Note: the PDK is modified. The flow below ran on IHP SG13G2 with a modified .lib file, in which the cells' delays, pin capacitances and power were randomly rescaled. The results are therefore not those of the original IHP SG13G2. The other PDK files (.lef, .gds, wire RC) are unchanged.

## config.mk

```make
export PLATFORM = ihp-sg13g2
export DESIGN_NAME = core_boot_sequencer_flat
export DESIGN_NICKNAME = d
export VERILOG_FILES = /design/src/rtl/core_boot_sequencer_pkg.sv /design/src/rtl/core_boot_sequencer_if.sv /design/src/rtl/core_boot_sequencer_watchdog.sv /design/src/rtl/core_boot_sequencer.sv /design/src/flat_wrapper.sv
export SDC_FILE = /design/constraint.sdc
export NUM_CORES = 1
export LEC_CHECK = 0
export ABC_AREA = 1
export BUFFER_PORTS_ARGS = -buffer_cell sg13g2_buf_4
export CAP_MARGIN = 10
export CORE_UTILIZATION = 51
export CTS_CLUSTER_DIAMETER = 60
export DETAILED_ROUTE_END_ITERATION = 12
export HOLD_SLACK_MARGIN = 0.05
export LIB_FILES = /design/modified/sg13g2_stdcell_typ_1p20V_25C.lib
export PLACE_DENSITY = 0.81
export REMOVE_ABC_BUFFERS = 1
export SYNTH_ARGS = -nofsm -noshare
export SYNTH_HDL_FRONTEND = slang
export SYNTH_SLANG_ARGS = --single-unit
```

## constraint.sdc

```tcl
create_clock -name clk -period 1.19 [get_ports clk]
set_input_delay 0.2975 -clock clk [delete_from_list [all_inputs] [get_ports clk]]
set_output_delay 0.2975 -clock clk [all_outputs]
set_load 0.01 [all_outputs]
```

## src/rtl/core_boot_sequencer_pkg.sv

```systemverilog
// ---------------------------------------------------------------------------
// core_boot_sequencer_pkg
// Shared definitions for the boot sequencer slice.
//   - FSM state encodings ST_IDLE..ST_ERROR.
//     ST_ERROR is only reachable when BOOT_CHECKSUM_EN is defined.
//   - depth_of(): derives the imem depth (2**IMW words) from the address width.
// ---------------------------------------------------------------------------
package core_boot_sequencer_pkg;

    localparam int ST_W = 3;

    localparam logic [ST_W-1:0] ST_IDLE  = 3'd0;
    localparam logic [ST_W-1:0] ST_LOAD  = 3'd1;
    localparam logic [ST_W-1:0] ST_START = 3'd2;
    localparam logic [ST_W-1:0] ST_RUN   = 3'd3;
    localparam logic [ST_W-1:0] ST_DONE  = 3'd4;
    localparam logic [ST_W-1:0] ST_ERROR = 3'd5;

    function automatic int unsigned depth_of(input int unsigned imw);
        return 32'd1 << imw;
    endfunction

endpackage

```

## src/rtl/core_boot_sequencer_if.sv

```systemverilog
// ---------------------------------------------------------------------------
// core_boot_sequencer_if
// Bundles the program stream, the Core imem write port and the Core control
// lines that the sequencer drives or observes.
//
// Handshake: a program word transfers on every rising clk edge where
// in_valid and in_ready are both high.
//   - The source holds in_data stable while in_valid is high and no transfer
//     has happened.
//   - in_ready does not depend on in_valid.
//
//   master (sequencer): in  in_valid, in_data, core_halt, core_result
//                       out in_ready, imem_we, imem_addr, imem_wdata,
//                           core_start, core_run
//   slave  (environment): the mirror image
// ---------------------------------------------------------------------------
interface core_boot_sequencer_if #(
    parameter int DW  = 8,
    parameter int IW  = 8,
    parameter int IMW = 4
) ();
    logic           in_valid;
    logic [IW-1:0]  in_data;
    logic           in_ready;
    logic           imem_we;
    logic [IMW-1:0] imem_addr;
    logic [IW-1:0]  imem_wdata;
    logic           core_start;
    logic           core_run;
    logic           core_halt;
    logic [DW-1:0]  core_result;

    modport master (
        input  in_valid, in_data, core_halt, core_result,
        output in_ready, imem_we, imem_addr, imem_wdata, core_start, core_run
    );

    modport slave (
        output in_valid, in_data, core_halt, core_result,
        input  in_ready, imem_we, imem_addr, imem_wdata, core_start, core_run
    );
endinterface

```

## src/rtl/core_boot_sequencer_watchdog.sv

```systemverilog
// ---------------------------------------------------------------------------
// boot_run_watchdog
// Counts run cycles and decides how a run ends.
//
// Ports:
//   clk, rst     clock and synchronous active-high reset
//   clear        zero the counter (new sequence or START cycle)
//   run          the sequencer is in RUN
//   hold         freeze the counter this cycle (abort)
//   core_halt    halt indication from the Core
//   cycle_count  run cycles elapsed
//   halt_ev      the run ends on halt this cycle
//   limit_ev     the run ends on the cycle limit this cycle
//
// The counter shows 0 in the first RUN cycle and advances on every RUN
// cycle, including the final one. Its value after a run therefore equals
// the number of RUN cycles spent.
// ---------------------------------------------------------------------------
module boot_run_watchdog #(
    parameter int CW          = 16,
    parameter int CYCLE_LIMIT = 1000
) (
    input  logic          clk,
    input  logic          rst,
    input  logic          clear,
    input  logic          run,
    input  logic          hold,
    input  logic          core_halt,
    output logic [CW-1:0] cycle_count,
    output logic          halt_ev,
    output logic          limit_ev
);
    localparam logic [CW-1:0] LAST = CW'(CYCLE_LIMIT - 1);

    always_ff @(posedge clk) begin
        if (rst) begin
            cycle_count <= '0;
        end else if (clear) begin
            cycle_count <= '0;
        end else if (run && !hold) begin
            cycle_count <= cycle_count + 1'b1;
        end
    end

    // Halt takes priority over the limit when both occur in the same cycle.
    assign halt_ev  = run && core_halt;
    assign limit_ev = run && !core_halt && (cycle_count == LAST);
endmodule

```

## src/rtl/core_boot_sequencer.sv

```systemverilog
// ---------------------------------------------------------------------------
// core_boot_sequencer
// Streams a program into Core imem, then starts the Core and supervises the
// run until it halts, times out or is aborted.
//
// Ports:
//   clk, rst        clock and synchronous active-high reset
//   go              start a load/run sequence (accepted in IDLE/DONE/ERROR)
//   abort           cancel from LOAD/START/RUN
//   load_len        words to load; 0 runs the existing imem contents
//   bus             core_boot_sequencer_if.master: program stream, imem
//                   write port, core_start/core_run/core_halt/core_result
//   result_data     core_result captured on halt
//   cycle_count     run cycles elapsed
//   done, timeout   sticky run-end flags
//   busy            in LOAD, START or RUN
//   dbg_state       current FSM state
//
// Optional feature (macro BOOT_CHECKSUM_EN):
//   - Adds expect_sum (sampled with go) and sum_err.
//   - A load whose mod-2**IW word sum differs from expect_sum ends in ERROR
//     instead of starting the Core.
// ---------------------------------------------------------------------------
module core_boot_sequencer
    import core_boot_sequencer_pkg::*;
#(
    parameter int DW          = 8,
    parameter int IW          = 8,
    parameter int IMW         = 4,
    parameter int CW          = 16,
    parameter int CYCLE_LIMIT = 1000
) (
    input  logic                 clk,
    input  logic                 rst,
    input  logic                 go,
    input  logic                 abort,
    input  logic [IMW:0]         load_len,
`ifdef BOOT_CHECKSUM_EN
    input  logic [IW-1:0]        expect_sum,
    output logic                 sum_err,
`endif
    core_boot_sequencer_if.master bus,
    output logic [DW-1:0]        result_data,
    output logic [CW-1:0]        cycle_count,
    output logic                 done,
    output logic                 timeout,
    output logic                 busy,
    output logic [ST_W-1:0]      dbg_state
);
    localparam logic [IMW:0] DEPTH_L = (IMW+1)'(depth_of(IMW));

    logic [ST_W-1:0] state;
    logic [IMW:0]    len;
    logic [IMW:0]    wr_idx;
    logic [IMW:0]    len_sel;
    logic            go_ok;
    logic            accept;
    logic            last_word;
    logic            halt_ev;
    logic            limit_ev;

    assign len_sel   = (load_len > DEPTH_L) ? DEPTH_L : load_len;
    assign go_ok     = go && (state == ST_IDLE || state == ST_DONE || state == ST_ERROR);
    // abort blocks the write in the cycle it is asserted.
    assign accept    = (state == ST_LOAD) && bus.in_valid && !abort;
    assign last_word = accept && (wr_idx == len - (IMW+1)'(1));

    assign bus.in_ready   = (state == ST_LOAD);
    assign bus.imem_we    = accept;
    assign bus.imem_addr  = wr_idx[IMW-1:0];
    assign bus.imem_wdata = bus.in_data;
    assign bus.core_start = (state == ST_START);
    assign bus.core_run   = (state == ST_START) || (state == ST_RUN);
    assign busy           = (state == ST_LOAD) || (state == ST_START) || (state == ST_RUN);
    assign dbg_state      = state;

`ifdef BOOT_CHECKSUM_EN
    logic [IW-1:0] sum;
    logic [IW-1:0] sum_exp;
    logic [IW-1:0] sum_next;
    assign sum_next = sum + bus.in_data;
`endif

    boot_run_watchdog #(
        .CW          (CW),
        .CYCLE_LIMIT (CYCLE_LIMIT)
    ) u_watchdog (
        .clk         (clk),
        .rst         (rst),
        .clear       (go_ok || state == ST_START),
        .run         (state == ST_RUN),
        .hold        (abort),
        .core_halt   (bus.core_halt),
        .cycle_count (cycle_count),
        .halt_ev     (halt_ev),
        .limit_ev    (limit_ev)
    );

    always_ff @(posedge clk) begin
        if (rst) begin
            state       <= ST_IDLE;
            len         <= '0;
            wr_idx      <= '0;
            result_data <= '0;
            done        <= 1'b0;
            timeout     <= 1'b0;
`ifdef BOOT_CHECKSUM_EN
            sum         <= '0;
            sum_exp     <= '0;
            sum_err     <= 1'b0;
`endif
        end else begin
            case (state)
                ST_IDLE, ST_DONE, ST_ERROR: begin
                    if (go) begin
                        len         <= len_sel;
                        wr_idx      <= '0;
                        result_data <= '0;
                        done        <= 1'b0;
                        timeout     <= 1'b0;
`ifdef BOOT_CHECKSUM_EN
                        sum         <= '0;
                        sum_exp     <= expect_sum;
                        sum_err     <= 1'b0;
`endif
                        state       <= (len_sel != '0) ? ST_LOAD : ST_START;
                    end
                end
                ST_LOAD: begin
                    if (abort) begin
                        state <= ST_IDLE;
                    end else if (accept) begin
                        wr_idx <= wr_idx + 1'b1;
`ifdef BOOT_CHECKSUM_EN
                        sum    <= sum_next;
                        if (last_word) begin
                            if (sum_next == sum_exp) begin
                                state <= ST_START;
                            end else begin
                                state   <= ST_ERROR;
                                sum_err <= 1'b1;
                            end
                        end
`else
                        if (last_word) begin
                            state <= ST_START;
                        end
`endif
                    end
                end
                ST_START: begin
                    state <= abort ? ST_IDLE : ST_RUN;
                end
                ST_RUN: begin
                    if (abort) begin
                        state <= ST_IDLE;
                    end else if (halt_ev) begin
                        result_data <= bus.core_result;
                        done        <= 1'b1;
                        state       <= ST_DONE;
                    end else if (limit_ev) begin
                        timeout <= 1'b1;
                        state   <= ST_DONE;
                    end
                end
                default: state <= ST_IDLE;
            endcase
        end
    end
endmodule
```

## src/flat_wrapper.sv

```systemverilog
// flat-port wrapper written by rule: the top's interface ports become plain ports
module core_boot_sequencer_flat import core_boot_sequencer_pkg::*;
#(
    parameter int DW          = 8,
    parameter int IW          = 8,
    parameter int IMW         = 4,
    parameter int CW          = 16,
    parameter int CYCLE_LIMIT = 1000
)
  (clk, rst, go, abort, load_len, result_data, cycle_count, done, timeout, busy, dbg_state, bus_in_valid, bus_in_data, bus_core_halt, bus_core_result, bus_in_ready, bus_imem_we, bus_imem_addr, bus_imem_wdata, bus_core_start, bus_core_run);
  core_boot_sequencer_if #(.DW(DW), .IW(IW), .IMW(IMW)) bus_i ();
  input  logic clk;
  input  logic rst;
  input  logic go;
  input  logic abort;
  input  logic [IMW:0] load_len;
  output logic [DW-1:0] result_data;
  output logic [CW-1:0] cycle_count;
  output logic done;
  output logic timeout;
  output logic busy;
  output logic [ST_W-1:0] dbg_state;
  input wire logic [$bits(bus_i.in_valid)-1:0] bus_in_valid;
  input wire logic [$bits(bus_i.in_data)-1:0] bus_in_data;
  input wire logic [$bits(bus_i.core_halt)-1:0] bus_core_halt;
  input wire logic [$bits(bus_i.core_result)-1:0] bus_core_result;
  output wire logic [$bits(bus_i.in_ready)-1:0] bus_in_ready;
  output wire logic [$bits(bus_i.imem_we)-1:0] bus_imem_we;
  output wire logic [$bits(bus_i.imem_addr)-1:0] bus_imem_addr;
  output wire logic [$bits(bus_i.imem_wdata)-1:0] bus_imem_wdata;
  output wire logic [$bits(bus_i.core_start)-1:0] bus_core_start;
  output wire logic [$bits(bus_i.core_run)-1:0] bus_core_run;
  assign bus_i.in_valid = bus_in_valid;
  assign bus_i.in_data = bus_in_data;
  assign bus_i.core_halt = bus_core_halt;
  assign bus_i.core_result = bus_core_result;
  assign bus_in_ready = bus_i.in_ready;
  assign bus_imem_we = bus_i.imem_we;
  assign bus_imem_addr = bus_i.imem_addr;
  assign bus_imem_wdata = bus_i.imem_wdata;
  assign bus_core_start = bus_i.core_start;
  assign bus_core_run = bus_i.core_run;
  core_boot_sequencer #(.DW(DW), .IW(IW), .IMW(IMW), .CW(CW), .CYCLE_LIMIT(CYCLE_LIMIT)) u_core (.clk(clk), .rst(rst), .go(go), .abort(abort), .load_len(load_len), .bus(bus_i), .result_data(result_data), .cycle_count(cycle_count), .done(done), .timeout(timeout), .busy(busy), .dbg_state(dbg_state));
endmodule
```

## ihp-sg13g2_excerpts/config.mk

```make
# Some lines of ihp-sg13g2/config.mk
# A value set with ?= is a default, which the design's own settings replace.
export DONT_USE_CELLS += \
sg13g2_lgcp_1 \
sg13g2_sighold \
sg13g2_slgcp_1 \
sg13g2_dfrbp_2
export CORE_MARGIN ?= 17.5
export PLACE_DENSITY ?= 0.65
export MIN_ROUTING_LAYER    ?= Metal2
export MAX_ROUTING_LAYER    ?= Metal5
```

## ihp-sg13g2_excerpts/tech.lef

```lef
# Some lines of ihp-sg13g2/lef/sg13g2_tech.lef
LAYER Metal1
  TYPE ROUTING ;
  DIRECTION HORIZONTAL ;
  PITCH 0.42 ;
  WIDTH 0.16 ;
END Metal1
LAYER Metal2
  TYPE ROUTING ;
  DIRECTION VERTICAL ;
  PITCH 0.48 ;
  WIDTH 0.20 ;
END Metal2
LAYER Metal3
  TYPE ROUTING ;
  DIRECTION HORIZONTAL ;
  PITCH 0.42 ;
  WIDTH 0.20 ;
END Metal3
LAYER Metal4
  TYPE ROUTING ;
  DIRECTION VERTICAL ;
  PITCH 0.48 ;
  WIDTH 0.20 ;
END Metal4
LAYER Metal5
  TYPE ROUTING ;
  DIRECTION HORIZONTAL ;
  PITCH 0.42 ;
  WIDTH 0.20 ;
END Metal5
# Some lines of ihp-sg13g2/lef/sg13g2_stdcell.lef
SITE CoreSite
  CLASS CORE ;
  SIZE 0.48 BY 3.78 ;
END CoreSite
```

## ihp-sg13g2_excerpts/setRC.tcl

```tcl
# Some lines of ihp-sg13g2/setRC.tcl
# Resistance in kohm and capacitance in pF, per um of wire. Final timing uses extracted values instead.
set_layer_rc -layer Metal2 -resistance 2.53519E-03 -capacitance 1.69121E-04
set_layer_rc -layer Metal3 -resistance 1.54329E-03 -capacitance 1.82832E-04
set_layer_rc -layer Metal4 -resistance 6.31424E-04 -capacitance 1.66454E-04
set_layer_rc -layer Metal5 -resistance 6.84051E-04 -capacitance 8.57431E-05
set_wire_rc -signal -resistance 2.07259E-03 -capacitance 1.73072E-04
set_wire_rc -clock -resistance 2.48603E-03 -capacitance 1.44812E-04
```

## ihp-sg13g2_excerpts/modified/cells.lib

```liberty
/* modified .lib: these are not the original PDK's values */
/* An excerpt, not the whole library; the values are the modified ones that the flow read. It holds,
   for a selection of cell families, the type with the most instances after synthesis of the first
   run. Some cells of the worst setup path after synthesis of the first run are included. Some of
   that path's arcs have their delay table, with only the index points near the path's slews and
   loads. The other tables are samples, cut to their first index points. Everything else is left
   out. */
/* /design/modified/sg13g2_stdcell_typ_1p20V_25C.lib (modified) */
library (sg13g2_stdcell_typ_1p20V_25C) {
  delay_model : table_lookup;
  capacitive_load_unit (1,pf);
  leakage_power_unit : "1pW";
  time_unit : "1ns";
  voltage_unit : "1V";
  nom_voltage : 1.2;
  power_lut_template (POWER_7x7ds1) {
    variable_1 : input_transition_time;
    variable_2 : total_output_net_capacitance;
  }
  lu_table_template (TIMING_DELAY_7x7ds1) {
    variable_1 : input_net_transition;
    variable_2 : total_output_net_capacitance;
  }
  power_lut_template (passive_POWER_7x1ds1) {
    variable_1 : input_transition_time;
  }
  cell (sg13g2_a22oi_1) {
    area : 10.8486;
    cell_leakage_power : 83.319;
    pin (Y) {
      direction : "output";
      function : "!((A1*A2)+(B1*B2))";
      timing () {
        related_pin : "A1";
        timing_sense : negative_unate;
        timing_type : combinational;
        cell_rise (TIMING_DELAY_7x7ds1) {
          index_1 ("0.0186, 0.0966");
          index_2 ("0.001, 0.0234");
          values ( \
            "0.0448825, 0.154006", \
            "0.0680832, 0.18165" \
          );
        }
      }
    }
    pin (A1) {
      direction : "input";
      capacitance : 0.00254496;
    }
    pin (A2) {
      direction : "input";
      capacitance : 0.00253847;
    }
    pin (B1) {
      direction : "input";
      capacitance : 0.00249105;
    }
    pin (B2) {
      direction : "input";
      capacitance : 0.00247262;
    }
  }
  cell (sg13g2_and2_1) {
    area : 9.072;
    cell_leakage_power : 67.4289;
    pin (X) {
      direction : "output";
      function : "(A*B)";
      timing () {
        related_pin : "A";
        timing_sense : positive_unate;
        timing_type : combinational;
        cell_rise (TIMING_DELAY_7x7ds1) {
          index_1 ("0.0186, 0.0966, 0.174");
          index_2 ("0.001, 0.0234");
          values ( \
            "0.0490601, 0.0999607", \
            "0.0728805, 0.124501", \
            "0.0885121, 0.140744" \
          );
        }
      }
    }
    pin (A) {
      direction : "input";
      capacitance : 0.00211032;
    }
    pin (B) {
      direction : "input";
      capacitance : 0.00210498;
    }
  }
  cell (sg13g2_buf_1) {
    area : 7.2576;
    cell_leakage_power : 103.698;
    pin (X) {
      direction : "output";
      function : "A";
      timing () {
        related_pin : "A";
        timing_sense : positive_unate;
        timing_type : combinational;
        cell_rise (TIMING_DELAY_7x7ds1) {
          index_1 ("0.0186, 0.0966, 0.174");
          index_2 ("0.001, 0.0234");
          values ( \
            "0.0631201, 0.14645", \
            "0.105377, 0.18952", \
            "0.131811, 0.216889" \
          );
        }
      }
    }
    pin (A) {
      direction : "input";
      capacitance : 0.0024671;
    }
  }
  cell (sg13g2_dfrbpq_1) {
    area : 48.9888;
    cell_leakage_power : 367.572;
    pin (Q) {
      direction : "output";
      function : "IQ";
      timing () {
        related_pin : "CLK";
        timing_sense : non_unate;
        timing_type : rising_edge;
        cell_fall (TIMING_DELAY_7x7ds1) {
          index_1 ("0.0186, 0.0966, 0.174");
          index_2 ("0.0234, 0.039, 0.0648");
          values ( \
            "0.278127, 0.324162, 0.400142", \
            "0.328314, 0.374532, 0.450472", \
            "0.361902, 0.408069, 0.483986" \
          );
        }
      }
    }
    pin (CLK) {
      direction : "input";
      capacitance : 0.00243732;
      internal_power () {
        rise_power (passive_POWER_7x1ds1) {
          index_1 ("0.0186, 0.0966");
          values ( \
            "0.0106049, 0.0102341" \
          );
        }
      }
    }
    pin (D) {
      direction : "input";
      capacitance : 0.00124927;
    }
    pin (RESET_B) {
      direction : "input";
      capacitance : 0.00447626;
    }
    ff (IQ,IQN) {
      clear : "RESET_B'";
      clocked_on : "CLK";
      next_state : "D";
    }
  }
  cell (sg13g2_inv_1) {
    area : 5.4432;
    cell_leakage_power : 56.7029;
    pin (Y) {
      direction : "output";
      function : "!(A)";
      internal_power () {
        related_pin : "A";
        rise_power (POWER_7x7ds1) {
          index_1 ("0.0186, 0.0966");
          index_2 ("0.001, 0.0234");
          values ( \
            "0.00197388, 0.00253829", \
            "0.0019733, 0.00222411" \
          );
        }
      }
    }
    pin (A) {
      direction : "input";
      capacitance : 0.00306817;
    }
  }
  cell (sg13g2_inv_2) {
    area : 7.2576;
    pin (Y) {
      direction : "output";
      function : "!(A)";
      timing () {
        related_pin : "A";
        timing_sense : negative_unate;
        timing_type : combinational;
        cell_rise (TIMING_DELAY_7x7ds1) {
          index_1 ("0.0186, 0.0966, 0.174");
          index_2 ("0.001, 0.0468, 0.078");
          values ( \
            "0.0173453, 0.081773, 0.123723", \
            "0.0326536, 0.122915, 0.166546", \
            "0.0400867, 0.155302, 0.204169" \
          );
        }
      }
    }
    pin (A) {
      direction : "input";
      capacitance : 0.00607212;
    }
  }
  cell (sg13g2_nand2_1) {
    area : 7.2576;
    cell_leakage_power : 51.1847;
    pin (Y) {
      direction : "output";
      function : "!(A*B)";
    }
    pin (A) {
      direction : "input";
      capacitance : 0.00279935;
    }
    pin (B) {
      direction : "input";
      capacitance : 0.00288878;
    }
  }
  cell (sg13g2_nand2_2) {
    area : 10.8864;
    pin (Y) {
      direction : "output";
      function : "!(A*B)";
      timing () {
        related_pin : "A";
        timing_sense : negative_unate;
        timing_type : combinational;
        cell_fall (TIMING_DELAY_7x7ds1) {
          index_1 ("0.0186, 0.0966, 0.174");
          index_2 ("0.001, 0.0468, 0.078");
          values ( \
            "0.0235951, 0.109214, 0.165737", \
            "0.0413646, 0.144402, 0.201612", \
            "0.0513905, 0.174967, 0.235686" \
          );
        }
      }
    }
    pin (A) {
      direction : "input";
      capacitance : 0.00542387;
    }
    pin (B) {
      direction : "input";
      capacitance : 0.00554174;
    }
  }
  cell (sg13g2_nand4_1) {
    area : 10.8864;
    pin (Y) {
      direction : "output";
      function : "!(A*B*C*D)";
      timing () {
        related_pin : "A";
        timing_sense : negative_unate;
        timing_type : combinational;
        cell_fall (TIMING_DELAY_7x7ds1) {
          index_1 ("0.0186, 0.0966");
          index_2 ("0.001, 0.0234");
          values ( \
            "0.0485709, 0.200778", \
            "0.0707912, 0.229076" \
          );
        }
      }
    }
    pin (A) {
      direction : "input";
      capacitance : 0.0027849;
    }
    pin (B) {
      direction : "input";
      capacitance : 0.00292003;
    }
    pin (C) {
      direction : "input";
      capacitance : 0.0029382;
    }
    pin (D) {
      direction : "input";
      capacitance : 0.00290936;
    }
  }
  cell (sg13g2_nor2_1) {
    area : 7.2576;
    cell_leakage_power : 57.2172;
    pin (Y) {
      direction : "output";
      function : "!(A+B)";
      timing () {
        related_pin : "B";
        timing_sense : negative_unate;
        timing_type : combinational;
        cell_fall (TIMING_DELAY_7x7ds1) {
          index_1 ("0.0186, 0.0966");
          index_2 ("0.001, 0.0234");
          values ( \
            "0.0160153, 0.0538306", \
            "0.0315334, 0.0874401" \
          );
        }
      }
      internal_power () {
        related_pin : "B";
        rise_power (POWER_7x7ds1) {
          index_1 ("0.0186, 0.0966, 0.174");
          index_2 ("0.001, 0.0234, 0.039");
          values ( \
            "0.00221144, 0.00262507, 0.00262755", \
            "0.00212886, 0.0023743, 0.00240947", \
            "0.00228141, 0.00235241, 0.00237126" \
          );
        }
      }
    }
    pin (A) {
      direction : "input";
      capacitance : 0.00291905;
    }
    pin (B) {
      direction : "input";
      capacitance : 0.0028023;
    }
  }
  cell (sg13g2_nor2b_1) {
    area : 9.072;
    pin (Y) {
      direction : "output";
      function : "!(A+!B_N)";
      timing () {
        related_pin : "A";
        timing_sense : negative_unate;
        timing_type : combinational;
        cell_rise (TIMING_DELAY_7x7ds1) {
          index_1 ("0.0186, 0.0966, 0.174");
          index_2 ("0.001, 0.0234");
          values ( \
            "0.0257851, 0.122704", \
            "0.0425255, 0.148453", \
            "0.0515499, 0.172865" \
          );
        }
      }
    }
    pin (A) {
      direction : "input";
      capacitance : 0.00280654;
    }
    pin (B_N) {
      direction : "input";
      capacitance : 0.00217529;
    }
  }
  cell (sg13g2_nor3_2) {
    area : 16.3296;
    pin (Y) {
      direction : "output";
      function : "!(A+B+C)";
      timing () {
        related_pin : "C";
        timing_sense : negative_unate;
        timing_type : combinational;
        cell_rise (TIMING_DELAY_7x7ds1) {
          index_1 ("0.0186, 0.0966, 0.174, 0.3294");
          index_2 ("0.001, 0.0468");
          values ( \
            "0.0337975, 0.185074", \
            "0.050755, 0.206472", \
            "0.0611675, 0.228817", \
            "0.0754732, 0.27215" \
          );
        }
      }
    }
    pin (A) {
      direction : "input";
      capacitance : 0.0055293;
    }
    pin (B) {
      direction : "input";
      capacitance : 0.00552173;
    }
    pin (C) {
      direction : "input";
      capacitance : 0.00534898;
    }
  }
  cell (sg13g2_o21ai_1) {
    area : 9.072;
    cell_leakage_power : 116.509;
    pin (Y) {
      direction : "output";
      function : "!((A1+A2)*B1)";
      timing () {
        related_pin : "A1";
        timing_sense : negative_unate;
        timing_type : combinational;
        cell_rise (TIMING_DELAY_7x7ds1) {
          index_1 ("0.0186, 0.0966");
          index_2 ("0.001, 0.0234");
          values ( \
            "0.0842203, 0.28177", \
            "0.120139, 0.3226" \
          );
        }
      }
    }
    pin (A1) {
      direction : "input";
      capacitance : 0.0030344;
    }
    pin (A2) {
      direction : "input";
      capacitance : 0.00300654;
    }
    pin (B1) {
      direction : "input";
      capacitance : 0.00288867;
    }
  }
  cell (sg13g2_tiehi) {
    area : 7.2576;
    cell_leakage_power : 27.8717;
    pin (L_HI) {
      direction : "output";
      function : "1";
    }
  }
  cell (sg13g2_xnor2_1) {
    area : 14.5152;
    cell_leakage_power : 157.761;
    pin (Y) {
      direction : "output";
      function : "!(A^B)";
      timing () {
        related_pin : "A";
        timing_sense : non_unate;
        timing_type : combinational;
        cell_rise (TIMING_DELAY_7x7ds1) {
          index_1 ("0.0186, 0.0966, 0.174");
          index_2 ("0.001, 0.0234, 0.039");
          values ( \
            "0.0462367, 0.158453, 0.234895", \
            "0.0696471, 0.185796, 0.262547", \
            "0.0841901, 0.209412, 0.286827" \
          );
        }
      }
    }
    pin (A) {
      direction : "input";
      capacitance : 0.00556557;
    }
    pin (B) {
      direction : "input";
      capacitance : 0.00503743;
    }
  }
}
```

(results with the modified .lib)
## Use of the excerpt's cells after synthesis of the first run

Cells by type:

| cell | number | area of all instances (sq um) |
|---|---|---|
| nor2_1 | 62 | 450.0 |
| dfrbpq_1 | 39 | 1910.6 |
| inv_1 | 28 | 152.4 |
| nand2_1 | 19 | 137.9 |
| buf_1 | 15 | 108.9 |
| a22oi_1 | 12 | 130.2 |
| nor2b_1 | 6 | 54.4 |
| nor3_2 | 3 | 49.0 |
| nand4_1 | 3 | 32.7 |
| xnor2_1 | 2 | 29.0 |
| o21ai_1 | 2 | 18.1 |
| inv_2 | 2 | 14.5 |
| nand2_2 | 1 | 10.9 |
| and2_1 | 1 | 9.1 |
| tiehi | 1 | 7.3 |
| types not in the excerpt (6) | 55 | 508.0 |
| all cells | 251 | 3622.9 |

## Cell delays on the worst setup path before layout of the first run

Ideal clock, no wire load.

| start of the path | value |
|---|---|
| path kind | reg-to-reg |
| launch clock arrival | 0.0000 ns |

Arcs:

| cell | arc | edge in and out | input slew (ns) | fanout | load (pF) | cell delay (ns) | output arrival (ns) |
|---|---|---|---|---|---|---|---|
| dfrbpq_1 | CLK->Q | rise->fall | 0.0000 | 5 | 0.0242 | 0.2684 | 0.2684 |
| inv_2 | A->Y | fall->rise | 0.1077 | 1 | 0.0055 | 0.0430 | 0.3114 |
| nand2_2 | A->Y | rise->fall | 0.0340 | 4 | 0.0162 | 0.0566 | 0.3680 |
| nor3_2 | C->Y | fall->rise | 0.0597 | 7 | 0.0216 | 0.1118 | 0.4798 |
| nand3_1 | A->Y | rise->fall | 0.1258 | 3 | 0.0109 | 0.1226 | 0.6024 |
| nor3_2 | C->Y | fall->rise | 0.1074 | 4 | 0.0114 | 0.0880 | 0.6904 |
| nand4_1 | A->Y | rise->fall | 0.0865 | 4 | 0.0112 | 0.1395 | 0.8300 |
| nor2b_1 | A->Y | fall->rise | 0.1404 | 2 | 0.0058 | 0.0720 | 0.9020 |
| nor2_1 | B->Y | rise->fall | 0.0630 | 1 | 0.0027 | 0.0285 | 0.9305 |
| nor3_1 | C->Y | fall->rise | 0.0275 | 1 | 0.0012 | 0.0438 | 0.9743 |

| at the end point | value |
|---|---|
| arrival | 0.9743 ns |
| data required time | 1.0250 ns |
| slack | 0.0508 ns |

(results with the modified .lib)
==> reports/qor.log, run 1 <==
qor: floorplan.dieWidth 119 um
qor: cts.cts_sinks 39
qor: cts.cts_hold_buf 0
qor: setup_path.largest_fanout_on_the_critical_path 4
qor: status.failed_checks setup timing
qor: power_and_ir_drop.powerDensity 694 nW/um^2
qor: cts.tritoncts_clock_tree built
qor: cts.cts.root.buffer_cell buf_4
qor: cts.number_of_buffers_inserted_during_clock_tree_synthesis 9
qor: synth.synth.ff_latch_count 39
qor: floorplan.placementRows 21
qor: detailed_routing.dr_total_vias 1,977
qor: global_routing.vias_in_the_first_global_route 1,946
qor: placed_design.buffers_added_on_ports 56
qor: global_routing.grtUsagemetal4 0%
qor: global_routing.antenna_found_initial 0
qor: worst_hold_path.instance_count_along_the_most_critical_hold_path 3
qor: sta.rsz0062_at_grt true
qor: synth.yosysUniqueCellTypes 21
qor: sta.totalNegativeSetupSlack -0.351 ns
qor: sta.worstMarginPinSlew 0.200 ns
qor: flow_run.max_cap_violations 0
qor: floorplan.start_util 54.3%
qor: final_layout.layout_common_cells buf_4 (60), nor2_1 (54), tiehi (39)
qor: setup_path.rr_worst_depth 9
qor: global_routing.wire_length_of_the_first_global_routing_pass 11.9 mm
qor: global_routing.grt.metal2_usage 19.4%
qor: sta.clock-skew-final 0.00630 ns
qor: setup_path.timing.critical_path.arrival 0.97 ns
qor: detailed_routing.wl_per_cell 21.1 um
qor: global_routing.global_route_total_overflow 0
qor: cts.cts_max_level 3
qor: sta.timing.final.hold_violations 0
qor: sta.relative_slew_margins 92.0%
qor: synth.share_of_the_synthesized_area_in_compound_gates_ao_oa_aoi_oai 6.60%
qor: worst_hold_path.timing.hold.worst.class input pin to register
qor: global_routing.grtUsagemetal3 11.4%
qor: synth.syn_area 3620 sq um
qor: sta.fin_worst_hold_slack 0.196 ns
qor: synth.synth.top_cell.area_share 52.7%
qor: synth.synthesis.area_per_instance 14.4 sq um
qor: setup_path.crit_path_cell_trace inv_2 > nand2_2 > nor2_2 > nand2_2 > nor2_2 > buf_8
qor: cts.cts_max_path_buffers 2
qor: floorplan.design.portCount 73
qor: synth.post_synth_main_area_contributors dfrbpq_1 (53%), nor2_1 (12%), nor3_1 (8.5%), inv_1 (4.2%), nand2_1 (3.8%)
qor: detailed_routing.postRouteAntennaNets 0
qor: setup_path.worst_ep_required_time 0.89 ns
qor: synth.synthMuxAreaShare 0%
qor: final_layout.mostFrequentLayoutCell buf_4
qor: sta.postLayoutSetupSlackWorst -0.0764 ns
qor: synth.yosysTopAreaCell dfrbpq_1
qor: sta.slew_violations 0
qor: setup_path.timing.critical_path.from_type register
qor: power_and_ir_drop.cellLeakagePower 84.4 nW
qor: detailed_routing.drcViolationCount 0
qor: synth.xor_xnor_share_of_the_synthesized_area 1.20%
qor: detailed_routing.drt_pass1_iterations 4
qor: synth.synth-warning-count 1
qor: synth.post_synth_inst_count 251
qor: global_routing.grtUsageTotal 7.47%
qor: sta.drv_fanout 0
qor: synth.synth_comb_area_leader simple AND/OR/NAND/NOR gates
qor: floorplan.core_region_area 6670 sq um
qor: final_layout.drive_gt1_share 30.1%
qor: setup_path.worst_path_max_delay_cell dfrbpq_2
qor: final_layout.final_layout_fill_cell_count 298
qor: setup_path.endpoint_kind output pin
qor: sta.fraction_of_the_cycle_the_final_worst_path_needs 106%
qor: detailed_routing.detail_route.wirelength 7.90 mm
qor: sta.finish_stage_setup_viols 9
qor: sta.max_freq 0.790 GHz
qor: power_and_ir_drop.irDropWorstVdd 0.00721 V
qor: global_routing.grt_start_max_net_pins 9
qor: setup_path.criticalPathCategory register to output pin
qor: final_layout.syn_to_final_growth 43.8%
qor: detailed_routing.drt_iter0_markers 120
qor: final_layout.num-nets-final 403
qor: floorplan.floorplan.die_area 14,200 sq um
qor: floorplan.taps 0
qor: setup_path.cp_slowest_stage_delay 0.27 ns
qor: final_layout.layout.core_utilization 78.1%
qor: placed_design.hpwlAfterDp 6.02 mm
qor: synth.synth_sequential_area_ratio 52.7%
qor: floorplan.die-height 119 um
qor: global_routing.grt_busiest_layer Metal2
qor: status.status finished with violations
qor: placed_design.gp_congestion 0.524
qor: detailed_routing.drt-vias-per-instance 5.27
qor: cts.insertion_delay 0.29 ns
qor: cts.worst_setup_hold_path_clk_slew 0.05 ns
qor: sta.period_needed 1.27 ns
qor: synth.synth-simple-area-share 31.7%
qor: final_layout.num_antenna_cells 0
-- through the flow --
stage          power, W  setup WS, ns  instances  cell area (sq um)
4_1_cts         0.00344       -0.0579        365               5000
2_1_floorplan   0.00221        0.0477        274               3790
3_3_place_gp    0.00261       0.00162        350               4760
6_report        0.00361       -0.0764        375               5210
5_1_grt         0.00377        -0.165        375               5210
3_5_place_dp    0.00263       -0.0204        350               4760
-- kinds of logic (layout without fill, tap and decap cells) --
group	count (synthesis)	after routing
and+or+nand+nor	139	139
buffers and inverters	45	131
DFF	39	39
AOI/OAI and AO/OA	24	24
xor gates and xnor gates	3	3
other	1	39
-- layout make-up --
| type | count | area [sq um] | area share, % |
|---|---|---|---|
| Inverter | 30 | 178 | 3.41 |
| Multi-Input combinational cell | 166 | 1510 | 29.0 |
| Sequential cell | 39 | 1930 | 37.0 |
| Clock buffer | 10 | 138 | 2.65 |
| Timing Repair Buffer | 91 | 1170 | 22.5 |
| Tie cell | 39 | 283 | 5.43 |
-- registers in the layout, indices dropped and copies added, names as in the netlist --
name	flops
u_core.done	1
u_core.len	5
u_core.result_data	8
u_core.wr_idx	5
u_core.timeout	1
u_core.u_watchdog.cycle_count	16
u_core.dbg_state	3
-- critical path: cells and delay by family, from the launching register on --
family                 cells  cell delay [ns]
flip-flops                 1             0.27
AND/OR/NAND/NOR            4             0.26
buffers and inverters      2             0.13
-- layer usage --
| layer | routed length (um) | up-vias | part of all wire, % |
|---|---|---|---|
| Metal3 | 3230 | 34 | 41 |
| Metal4 | 127 | 0 | 1.6 |
| Metal2 | 4540 | 894 | 57 |
| Metal1 | - | 1049 | - |
| Metal5 | 0 | - | 0 |
-- final timing paths --
path | slack (ns) | end | startpoint
worst max register to register | -0.04 | u_core.u_watchdog.cycle_count[15] | u_core.dbg_state[2]
worst max-delay path | -0.08 | bus_imem_we | u_core.dbg_state[2]
worst min-delay path | 0.20 | u_core.result_data[0] | bus_core_result[0]
worst min register to register | 0.36 | u_core.done | u_core.done
-- cells in the mapped netlist --
library cell  instances
nand3_1               5
inv_1                28
xor2_1                1
nor3_1               34
o21ai_1               2
and2_1                1
nor2_1               62
nor2b_1               6
nand2_2               1
nand2_1              19
a21oi_1              10
nor4_1                2
tiehi                 1
inv_2                 2
xnor2_1               2
dfrbpq_1             39
a22oi_1              12
nand4_1               3
nor3_2                3
nand2b_1              3
buf_1                15
-- where the power goes --
group,switching (W),internal (W),total [W]
clock network,0.000272,0.000447,0.000719
registers,0.0000400,0.00180,0.00184
logic,0.000453,0.000602,0.00105
total,0.000765,0.00285,0.00361
-- repair_timing --
action	4_1_cts	5_1_grt
setup endpoints to repair	7	37
pin swaps	2	7
gates resized for setup	14	34
setup buffers	5	11
(Power assumes the default switching activity.)
==> inputs of run 2 (changes only) <==
Settings changed: CORE_UTILIZATION 51 to 52, PLACE_DENSITY 0.81 to 0.82, SYNTH_HIERARCHICAL set to 1.
(results with the modified .lib)
==> run 2 against run 1 <==
Against the previous run: the flow still finishes with violations (setup timing); worst setup slack got worse by 0.067 ns; clock-buffer cell count unchanged; cell count grew 5.9%; wire length increased by 3.0%; first-iteration DRC count down 3.3%; die area increased by 1.5%; power grew 11%.
==> reports/qor.log, run 2 <==
qor: status.status finished with violations
qor: status.failed_checks setup timing
qor: sta.totalNegativeSetupSlack -1.67 ns [-1.32 ns]
qor: sta.period_needed 1.33 ns [+0.0674 ns]
qor: sta.max_freq 0.750 GHz [-5.1%]
qor: global_routing.grtUsagemetal3 11.0% [-0.41 points]
qor: cts.insertion_delay 0.30 ns [about the same]
qor: cts.cts_sinks 39 [unchanged]
qor: sta.slew_violations 0 [unchanged]
qor: worst_hold_path.instance_count_along_the_most_critical_hold_path 3 [unchanged]
qor: setup_path.worst_ep_required_time 0.89 ns [about the same]
qor: detailed_routing.drcViolationCount 0 [unchanged]
qor: sta.relative_slew_margins 92.3% [+0.30 points]
qor: power_and_ir_drop.cellLeakagePower 91.6 nW [+8.5%]
qor: detailed_routing.wl_metal2 4.71 mm [+3.8%]
qor: global_routing.vias_in_the_first_global_route 2,018 [+3.7%]
qor: global_routing.grt_start_max_net_pins 9 [unchanged]
qor: floorplan.placementRows 22 [+4.8%]
qor: sta.clock-skew-final 0.00834 ns [+0.00204 ns]
qor: floorplan.taps 0 [unchanged]
qor: setup_path.crit_path_cell_trace nand2b_2 > buf_8 > nor2_2 > nand2_2 > nor2b_2 > buf_8
qor: placed_design.dp.cells 368 [+5.1%]
qor: detailed_routing.dr_total_vias 2,054 [+3.9%]
qor: cts.cts.root.buffer_cell buf_4
qor: floorplan.start_util 53.7% [-0.62 points]
qor: cts.number_of_buffers_inserted_during_clock_tree_synthesis 9 [unchanged]
qor: final_layout.multiInputGateArea 1700 sq um [+12%]
qor: sta.rsz0062_at_grt true
qor: floorplan.dieWidth 120 um [+0.75%]
qor: power_and_ir_drop.design_power_total 0.00403 W [+11%]
qor: placed_design.buffers_added_on_ports 56 [unchanged]
qor: setup_path.timing.critical_path.arrival 1.04 ns [+0.07 ns]
qor: setup_path.rr_worst_depth 12 [+3]
qor: worst_hold_path.timing.hold.worst.class input pin to register
qor: sta.postLayoutSetupSlackWorst -0.144 ns [-0.0674 ns]
qor: final_layout.num-nets-final 425 [+5.5%]
qor: synth.yosys.cell_count.top_type nor2_1
qor: floorplan.design.portCount 73 [unchanged]
qor: final_layout.final_cells 397 [+5.9%]
qor: global_routing.grt_busiest_layer Metal2
qor: setup_path.largest_fanout_on_the_critical_path 3 [-1]
qor: cts.cts_max_level 3 [unchanged]
qor: final_layout.final_layout_fill_cell_count 275 [-7.7%]
qor: detailed_routing.metal3RoutedLength 3.15 mm [-2.6%]
qor: synth.synth_sequential_area_ratio 50.6% [-2.1 points]
qor: detailed_routing.postRouteAntennaNets 0 [unchanged]
qor: setup_path.r2r_slack -0.11 ns [-0.07 ns]
qor: sta.timing.final.hold_violations 0 [unchanged]
qor: setup_path.regToRegEndpoint u_core/u_watchdog/cycle_count[15]
qor: final_layout.top_regs u_core/u_watchdog/cycle_count (16), u_core/result_data (8)
qor: power_and_ir_drop.irDropWorstVdd 0.00760 V [+5.4%]
qor: final_layout.sequential_cell_area 1920 sq um [-0.56%]
qor: sta.finish_stage_setup_viols 32 [+23]
qor: setup_path.worstReg2RegStart u_core/dbg_state[2]
qor: placed_design.gp_congestion 0.494 [-5.6%]
qor: sta.drv_fanout 0 [unchanged]
qor: setup_path.worst_path_max_delay_cell dfrbpq_1
qor: global_routing.antenna_found_initial 0 [unchanged]
qor: cts.worst_setup_hold_path_clk_slew 0.06 ns [about the same]
qor: global_routing.grtUsagemetal4 0% [unchanged]
qor: final_layout.syn_to_final_growth 49.0%
qor: global_routing.wire_length_of_the_first_global_routing_pass 12.0 mm [+0.73%]
qor: synth.synth-main-ff-cell dfrbpq_1
qor: detailed_routing.drt_pass1_iterations 4 [unchanged]
qor: final_layout.post-route-cell-area 5620 sq um [+8.0%]
qor: sta.fin_worst_hold_slack 0.187 ns [-0.00887 ns]
qor: cts.cts_max_path_buffers 2 [unchanged]
qor: synth.synthTopCellsByCount nor2_1 (53), dfrbpq_1 (39), inv_1 (33)
qor: setup_path.cp_slowest_stage_delay 0.24 ns [-0.03 ns]
qor: global_routing.grtUsageTotal 7.56% [+0.092 points]
qor: detailed_routing.drt-vias-per-instance 5.17 [-1.9%]
qor: final_layout.num_antenna_cells 0 [unchanged]
qor: synth.yosysUniqueCellTypes 26 [+24%]
qor: worst_hold_path.min-delay-start bus_core_result[5]
qor: detailed_routing.metal4_length 275 um [+120%]
qor: synth.synth.ff_latch_count 39 [unchanged]
qor: global_routing.grt.metal2_usage 20.4% [+0.96 points]
qor: floorplan.floorplan.die_area 14,400 sq um [+1.5%]
qor: cts.tritoncts_clock_tree built
qor: detailed_routing.wl_per_cell 20.5 um [-2.7%]
qor: worst_hold_path.whs_endpoint u_core/result_data[5]
qor: synth.syn_area 3770 sq um [+4.2%]
qor: power_and_ir_drop.powerDensity 716 nW/um^2 [+3.2%]
qor: synth.yosysTopAreaCell dfrbpq_1
qor: sta.fraction_of_the_cycle_the_final_worst_path_needs 112% [+5.7 points]
qor: synth.post_synth_main_area_contributors dfrbpq_1 (51%), nor2_1 (10%), nor3_1 (6.7%), inv_1 (4.8%), nor2_2 (2.9%)
qor: setup_path.path_buf_inv 2 [unchanged]
qor: final_layout.mostFrequentLayoutCell buf_4
qor: setup_path.endpoint_kind output pin
qor: setup_path.criticalPathCategory register to output pin
qor: global_routing.global_route_total_overflow 0 [unchanged]
qor: floorplan.die-height 120 um [+0.75%]
qor: synth.synthesis.area_per_instance 14.6 sq um [+0.94%]
qor: floorplan.core_region_area 7030 sq um [+5.4%]
qor: setup_path.cpMostUsedCell buf_8
qor: final_layout.drive_gt1_share 37.8% [+7.7 points]
qor: setup_path.worst_path_dominant_cell_family simple AND/OR/NAND/NOR gates
qor: synth.synth.top_cell.area_share 50.6% [-2.1 points]
qor: placed_design.post_dp_cell_area 5000 sq um [+4.9%]
qor: detailed_routing.detail_route.wirelength 8.13 mm [+3.0%]
qor: synth.post_synth_inst_count 259 [+3.2%]
qor: setup_path.timing.critical_path.from_type register
qor: flow_run.max_cap_violations 0 [unchanged]
qor: detailed_routing.drt_iter0_markers 116 [-3.3%]
qor: placed_design.hpwlAfterDp 6.08 mm [+0.99%]
qor: final_layout.layout_common_cells buf_4 (60), nor2_1 (43), tiehi (39)
qor: final_layout.largest_reg_flops 16 [unchanged]
qor: sta.worstMarginPinSlew 0.192 ns [-0.00744 ns]
qor: synth.synth-warning-count 5 [+4]
qor: final_layout.largest_register u_core/u_watchdog/cycle_count
[run 2: cell count changes in the layout (fill, tap and decap cells not counted), sizes merged, moves of 3 or more]
cell,change
a21oi,-5
o21ai,+4
buf,+14
nor3,-3
nand3,+4
inv,+4
a22oi,-4
and2,+3
[run 2: worst min-delay path: cells and delay by family]
family | cells | cell delay [ns]
buf+inv | 1 | 0.07
compound gates | 1 | 0.07
simple gates | 1 | 0.02
[run 2: cell type report]
class                      count  share of cell area, %
tie                           39                   5.03
timing repair buffer         105                   24.5
sequential                    39                   34.1
inverter                      34                   3.74
clock buffer                  10                   2.45
multi-input combinational    170                   30.2
[run 2: kinds of logic (layout without fill, tap and decap cells)]
group | after synthesis | after routing | share of synthesized area (%)
AOI/OAI and AO/OA | 21 | 21 | 5.67
xor gates and xnor gates | 3 | 3 | 1.15
buffers and inverters | 48 | 149 | 7.64
DFF | 39 | 39 | 50.6
other | 2 | 39 | 0.385
and+or+nand+nor | 146 | 146 | 34.5
[run 2: power by group]
group	switching (W)	internal, W	total, W
sequential	0.0000364	0.00181	0.00185
clock	0.000265	0.000447	0.000712
combinational	0.000583	0.000884	0.00147
[run 2: worst max-delay path by stage]
stage / start / to / slack, ns / depth (start not counted)
floorplan: u_core/dbg_state[2] / u_core/u_watchdog/cycle_count[15] / -0.16 / 11
global placement: abort / u_core/u_watchdog/cycle_count[15] / -0.006 / 12
detailed placement: abort / u_core/u_watchdog/cycle_count[14] / -0.05 / 12
CTS: u_core/dbg_state[2] / bus_imem_we / -0.14 / 6
global route: u_core/dbg_state[2] / u_core/u_watchdog/cycle_count[15] / -0.24 / 12
finish: u_core/dbg_state[2] / bus_imem_we / -0.14 / 6
[run 2: stage by stage]
step | util (%) | worst slack [ns]
floorplan | - | -0.165
global placement | 71.1 | -0.00618
detailed placement | 71.1 | -0.0534
CTS | 75.5 | -0.143
global route | 80.1 | -0.239
finish | 80.1 | -0.144
[run 2: timing repair]
action,CTS,global route
endpoints found under the setup margin,21,50
setup buffers,6,20
pin swaps,1,20
gates cloned,0,0
resized for setup,26,41
hold buffers,0,0
[run 2: metal layers]
layer / part of all wire, % / vias to the layer above
Metal1: - / 1100
Metal2: 58 / 904
Metal3: 39 / 50
Metal4: 3.4 / 0
Metal5: 0 / -
==> inputs of run 3 (changes only) <==
Settings changed: ABC_AREA 1 to unset, CORE_UTILIZATION 52 to 53, SKIP_CTS_REPAIR_TIMING set to 1.
(results with the modified .lib)
==> run 3 against run 2 <==
Against the previous run: the flow still finishes with violations (setup timing); hold slack improved by 0.0020 ns; worst setup slack got worse by 0.17 ns; die area is 4.1% higher; synthesized cell count is 0.77% higher; highest routed layer is now Metal5; critical path type is now register to register; sequential power is 3% lower; utilization up 5.6 points; clock skew hardly changed; critical path depth increased by 3.
==> reports/qor.log, run 3 <==
qor: synth.yosysTopAreaCell dfrbpq_1
qor: setup_path.timing.critical_path.from_type register
qor: global_routing.antenna_found_initial 0 [unchanged]
qor: placed_design.hpwlAfterDp 7.07 mm [+16%]
qor: power_and_ir_drop.irDropWorstVdd 0.00895 V [+18%]
qor: cts.cts_sinks 39 [unchanged]
qor: sta.worstMarginPinSlew 0.212 ns [+0.0201 ns]
qor: floorplan.design.portCount 73 [unchanged]
qor: status.status finished with violations
qor: final_layout.multiInputGateArea 2020 sq um [+19%]
qor: final_layout.mostFrequentLayoutCell buf_4
qor: global_routing.vias_in_the_first_global_route 2,240 [+11%]
qor: global_routing.wire_length_of_the_first_global_routing_pass 13.8 mm [+16%]
qor: detailed_routing.drcViolationCount 0 [unchanged]
qor: setup_path.r2r_slack -0.31 ns [-0.20 ns]
qor: detailed_routing.drt_iter0_markers 106 [-8.6%]
qor: sta.clock-skew-final 0.00803 ns [-0.000311 ns]
qor: final_layout.layout_common_cells buf_4 (66), buf_1 (44), tiehi (39)
qor: setup_path.timing.critical_path.arrival 1.63 ns [+0.59 ns]
qor: final_layout.num-nets-final 454 [+6.8%]
qor: floorplan.floorplan.die_area 15,000 sq um [+4.1%]
qor: global_routing.grt_start_max_net_pins 9 [unchanged]
qor: floorplan.placementRows 22 [unchanged]
qor: final_layout.top_regs u_core/u_watchdog/cycle_count (16), u_core/result_data (8)
qor: final_layout.largest_reg_flops 16 [unchanged]
qor: synth.yosys.cell_count.top_type dfrbpq_1
qor: setup_path.endpoint_kind register
qor: final_layout.post-route-cell-area 6190 sq um [+10%]
qor: sta.max_freq 0.666 GHz [-11%]
qor: status.failed_checks setup timing
qor: final_layout.syn_to_final_growth 52.2%
qor: sta.timing.final.hold_violations 0 [unchanged]
qor: placed_design.preCtsSetupSlack -0.436 ns [-0.383 ns]
qor: synth.synth.ff_latch_count 39 [unchanged]
qor: synth.yosysUniqueCellTypes 36 [+38%]
qor: cts.cts_max_level 3 [unchanged]
qor: synth.synth-main-ff-cell dfrbpq_1
qor: floorplan.core_region_area 7220 sq um [+2.8%]
qor: final_layout.largest_register u_core/u_watchdog/cycle_count
qor: final_layout.num_antenna_cells 0 [unchanged]
qor: flow_run.max_cap_violations 0 [unchanged]
qor: worst_hold_path.timing.hold.worst.class input pin to register
qor: final_layout.drive_gt1_share 33.8% [-4.0 points]
qor: sta.drv_fanout 0 [unchanged]
qor: sta.period_needed 1.50 ns [+0.167 ns]
qor: sta.totalNegativeSetupSlack -4.84 ns [-3.16 ns]
qor: setup_path.largest_fanout_on_the_critical_path 8 [+5]
qor: global_routing.global_route_total_overflow 0 [unchanged]
qor: sta.rsz0062_at_grt true
qor: cts.worst_setup_hold_path_clk_slew 0.05 ns [about the same]
qor: cts.cts.root.buffer_cell buf_4
qor: placed_design.buffers_added_on_ports 56 [unchanged]
qor: sta.slew_violations 0 [unchanged]
qor: final_layout.sequential_cell_area 1930 sq um [+0.76%]
qor: synth.synthTopCellsByCount dfrbpq_1 (39), nor2_1 (36), a21oi_1 (20)
qor: detailed_routing.detail_route.wirelength 9.37 mm [+15%]
qor: cts.tritoncts_clock_tree built
qor: synth.synth.top_cell.area_share 47.0% [-3.7 points]
qor: cts.insertion_delay 0.30 ns [about the same]
qor: floorplan.taps 0 [unchanged]
qor: detailed_routing.drt-vias-per-instance 5.46 [+5.4%]
qor: setup_path.worst_ep_required_time 1.32 ns [+0.43 ns]
qor: floorplan.die-height 123 um [+2.0%]
qor: synth.post_synth_main_area_contributors dfrbpq_1 (47%), nor2_1 (6.4%), a21oi_1 (4.5%), xnor2_1 (3.9%), nand3_1 (2.9%)
qor: detailed_routing.drt_pass1_iterations 6 [+2]
qor: final_layout.final_layout_fill_cell_count 265 [-3.6%]
qor: floorplan.dieWidth 123 um [+2.0%]
qor: sta.fin_worst_hold_slack 0.189 ns [+0.00196 ns]
qor: final_layout.layout.core_utilization 85.7% [+5.6 points]
qor: sta.finish_stage_setup_viols 40 [+25%]
qor: synth.synth-warning-count 5 [unchanged]
qor: global_routing.grtUsageTotal 8.02% [+0.47 points]
qor: synth.synthesis.area_per_instance 15.6 sq um [+7.0%]
qor: floorplan.start_util 56.3% [+2.6 points]
qor: cts.number_of_buffers_inserted_during_clock_tree_synthesis 9 [unchanged]
qor: detailed_routing.wl_per_cell 22.0 um [+7.3%]
qor: placed_design.post_dp_cell_area 5520 sq um [+10%]
qor: placed_design.gp_congestion 0.513 [+3.8%]
qor: synth.syn_area 4070 sq um [+7.8%]
qor: sta.relative_slew_margins 91.5% [-0.80 points]
qor: setup_path.criticalPathCategory register to register
qor: power_and_ir_drop.powerDensity 607 nW/um^2 [-15%]
qor: sta.postLayoutSetupSlackWorst -0.311 ns [-0.167 ns]
qor: synth.synth_sequential_area_ratio 47.0% [-3.7 points]
qor: detailed_routing.postRouteAntennaNets 0 [unchanged]
qor: detailed_routing.dr_total_vias 2,324 [+13%]
qor: sta.fraction_of_the_cycle_the_final_worst_path_needs 126% [+14 points]
qor: power_and_ir_drop.cellLeakagePower 86.2 nW [-5.9%]
qor: synth.post_synth_inst_count 261 [+0.77%]
qor: cts.cts_max_path_buffers 2 [unchanged]
run 3: path summary, 6_finish.rpt:
check / from / endpoint / cells past startpoint
worst max-delay path: u_core/dbg_state[1] / u_core/u_watchdog/cycle_count[6] / 9
worst min-delay path: bus_core_result[3] / u_core/result_data[3] / 3
worst max register to register: u_core/dbg_state[1] / u_core/u_watchdog/cycle_count[6] / 9
worst min register to register: u_core/result_data[3] / u_core/result_data[3] / 2
run 3: cell type report:
cell class                 instances  share of cell area [%]
inverter                          13                    1.29
clock buffer                      10                    2.23
sequential                        39                    31.2
tie                               39                    4.57
timing repair buffer             137                    28.0
multi-input combinational        188                    32.7
run 3: routing by layer:
metal | vias up | global-route usage, % | wire (um) | share of wire (%)
Metal1 | 1219 | - | - | -
Metal2 | 1025 | 20.9 | 5210 | 56
Metal3 | 77 | 12.1 | 3750 | 40
Metal4 | 3 | 0.154 | 376 | 4.0
Metal5 | - | 0 | 28 | 0.30
run 3: metrics by stage:
step                total power (W)  cells
finish                      0.00376    426
global route                0.00389    426
CTS                         0.00340    409
detailed placement          0.00269    399
global placement            0.00267    399
floorplan                   0.00216    279
run 3: power breakdown:
part	switching, W	internal, W
clock network	0.000272	0.000447
logic	0.000475	0.000773
registers	0.0000280	0.00176
total	0.000775	0.00298
run 3: kinds of logic (layout without fill, tap and decap cells):
family | Yosys count | count (layout) | share of synthesized area [%]
multiplexers | 4 | 4 | 1.78
AND/OR/NAND/NOR | 133 | 133 | 30.7
other | 2 | 39 | 0.357
XOR/XNOR | 17 | 17 | 6.07
flip-flops | 39 | 39 | 47.0
buffers and inverters | 32 | 160 | 5.80
AO/OA/AOI/OAI | 34 | 34 | 8.29
run 3: worst max-delay path, stage by stage (launching register included):
cell	delay, ns
dfrbpq_2	0.26
inv_2	0.04
nor3_2	0.11
buf_2	0.15
nand4_1	0.09
buf_4	0.14
or2_1	0.15
buf_4	0.14
or3_1	0.18
a21oi_1	0.08
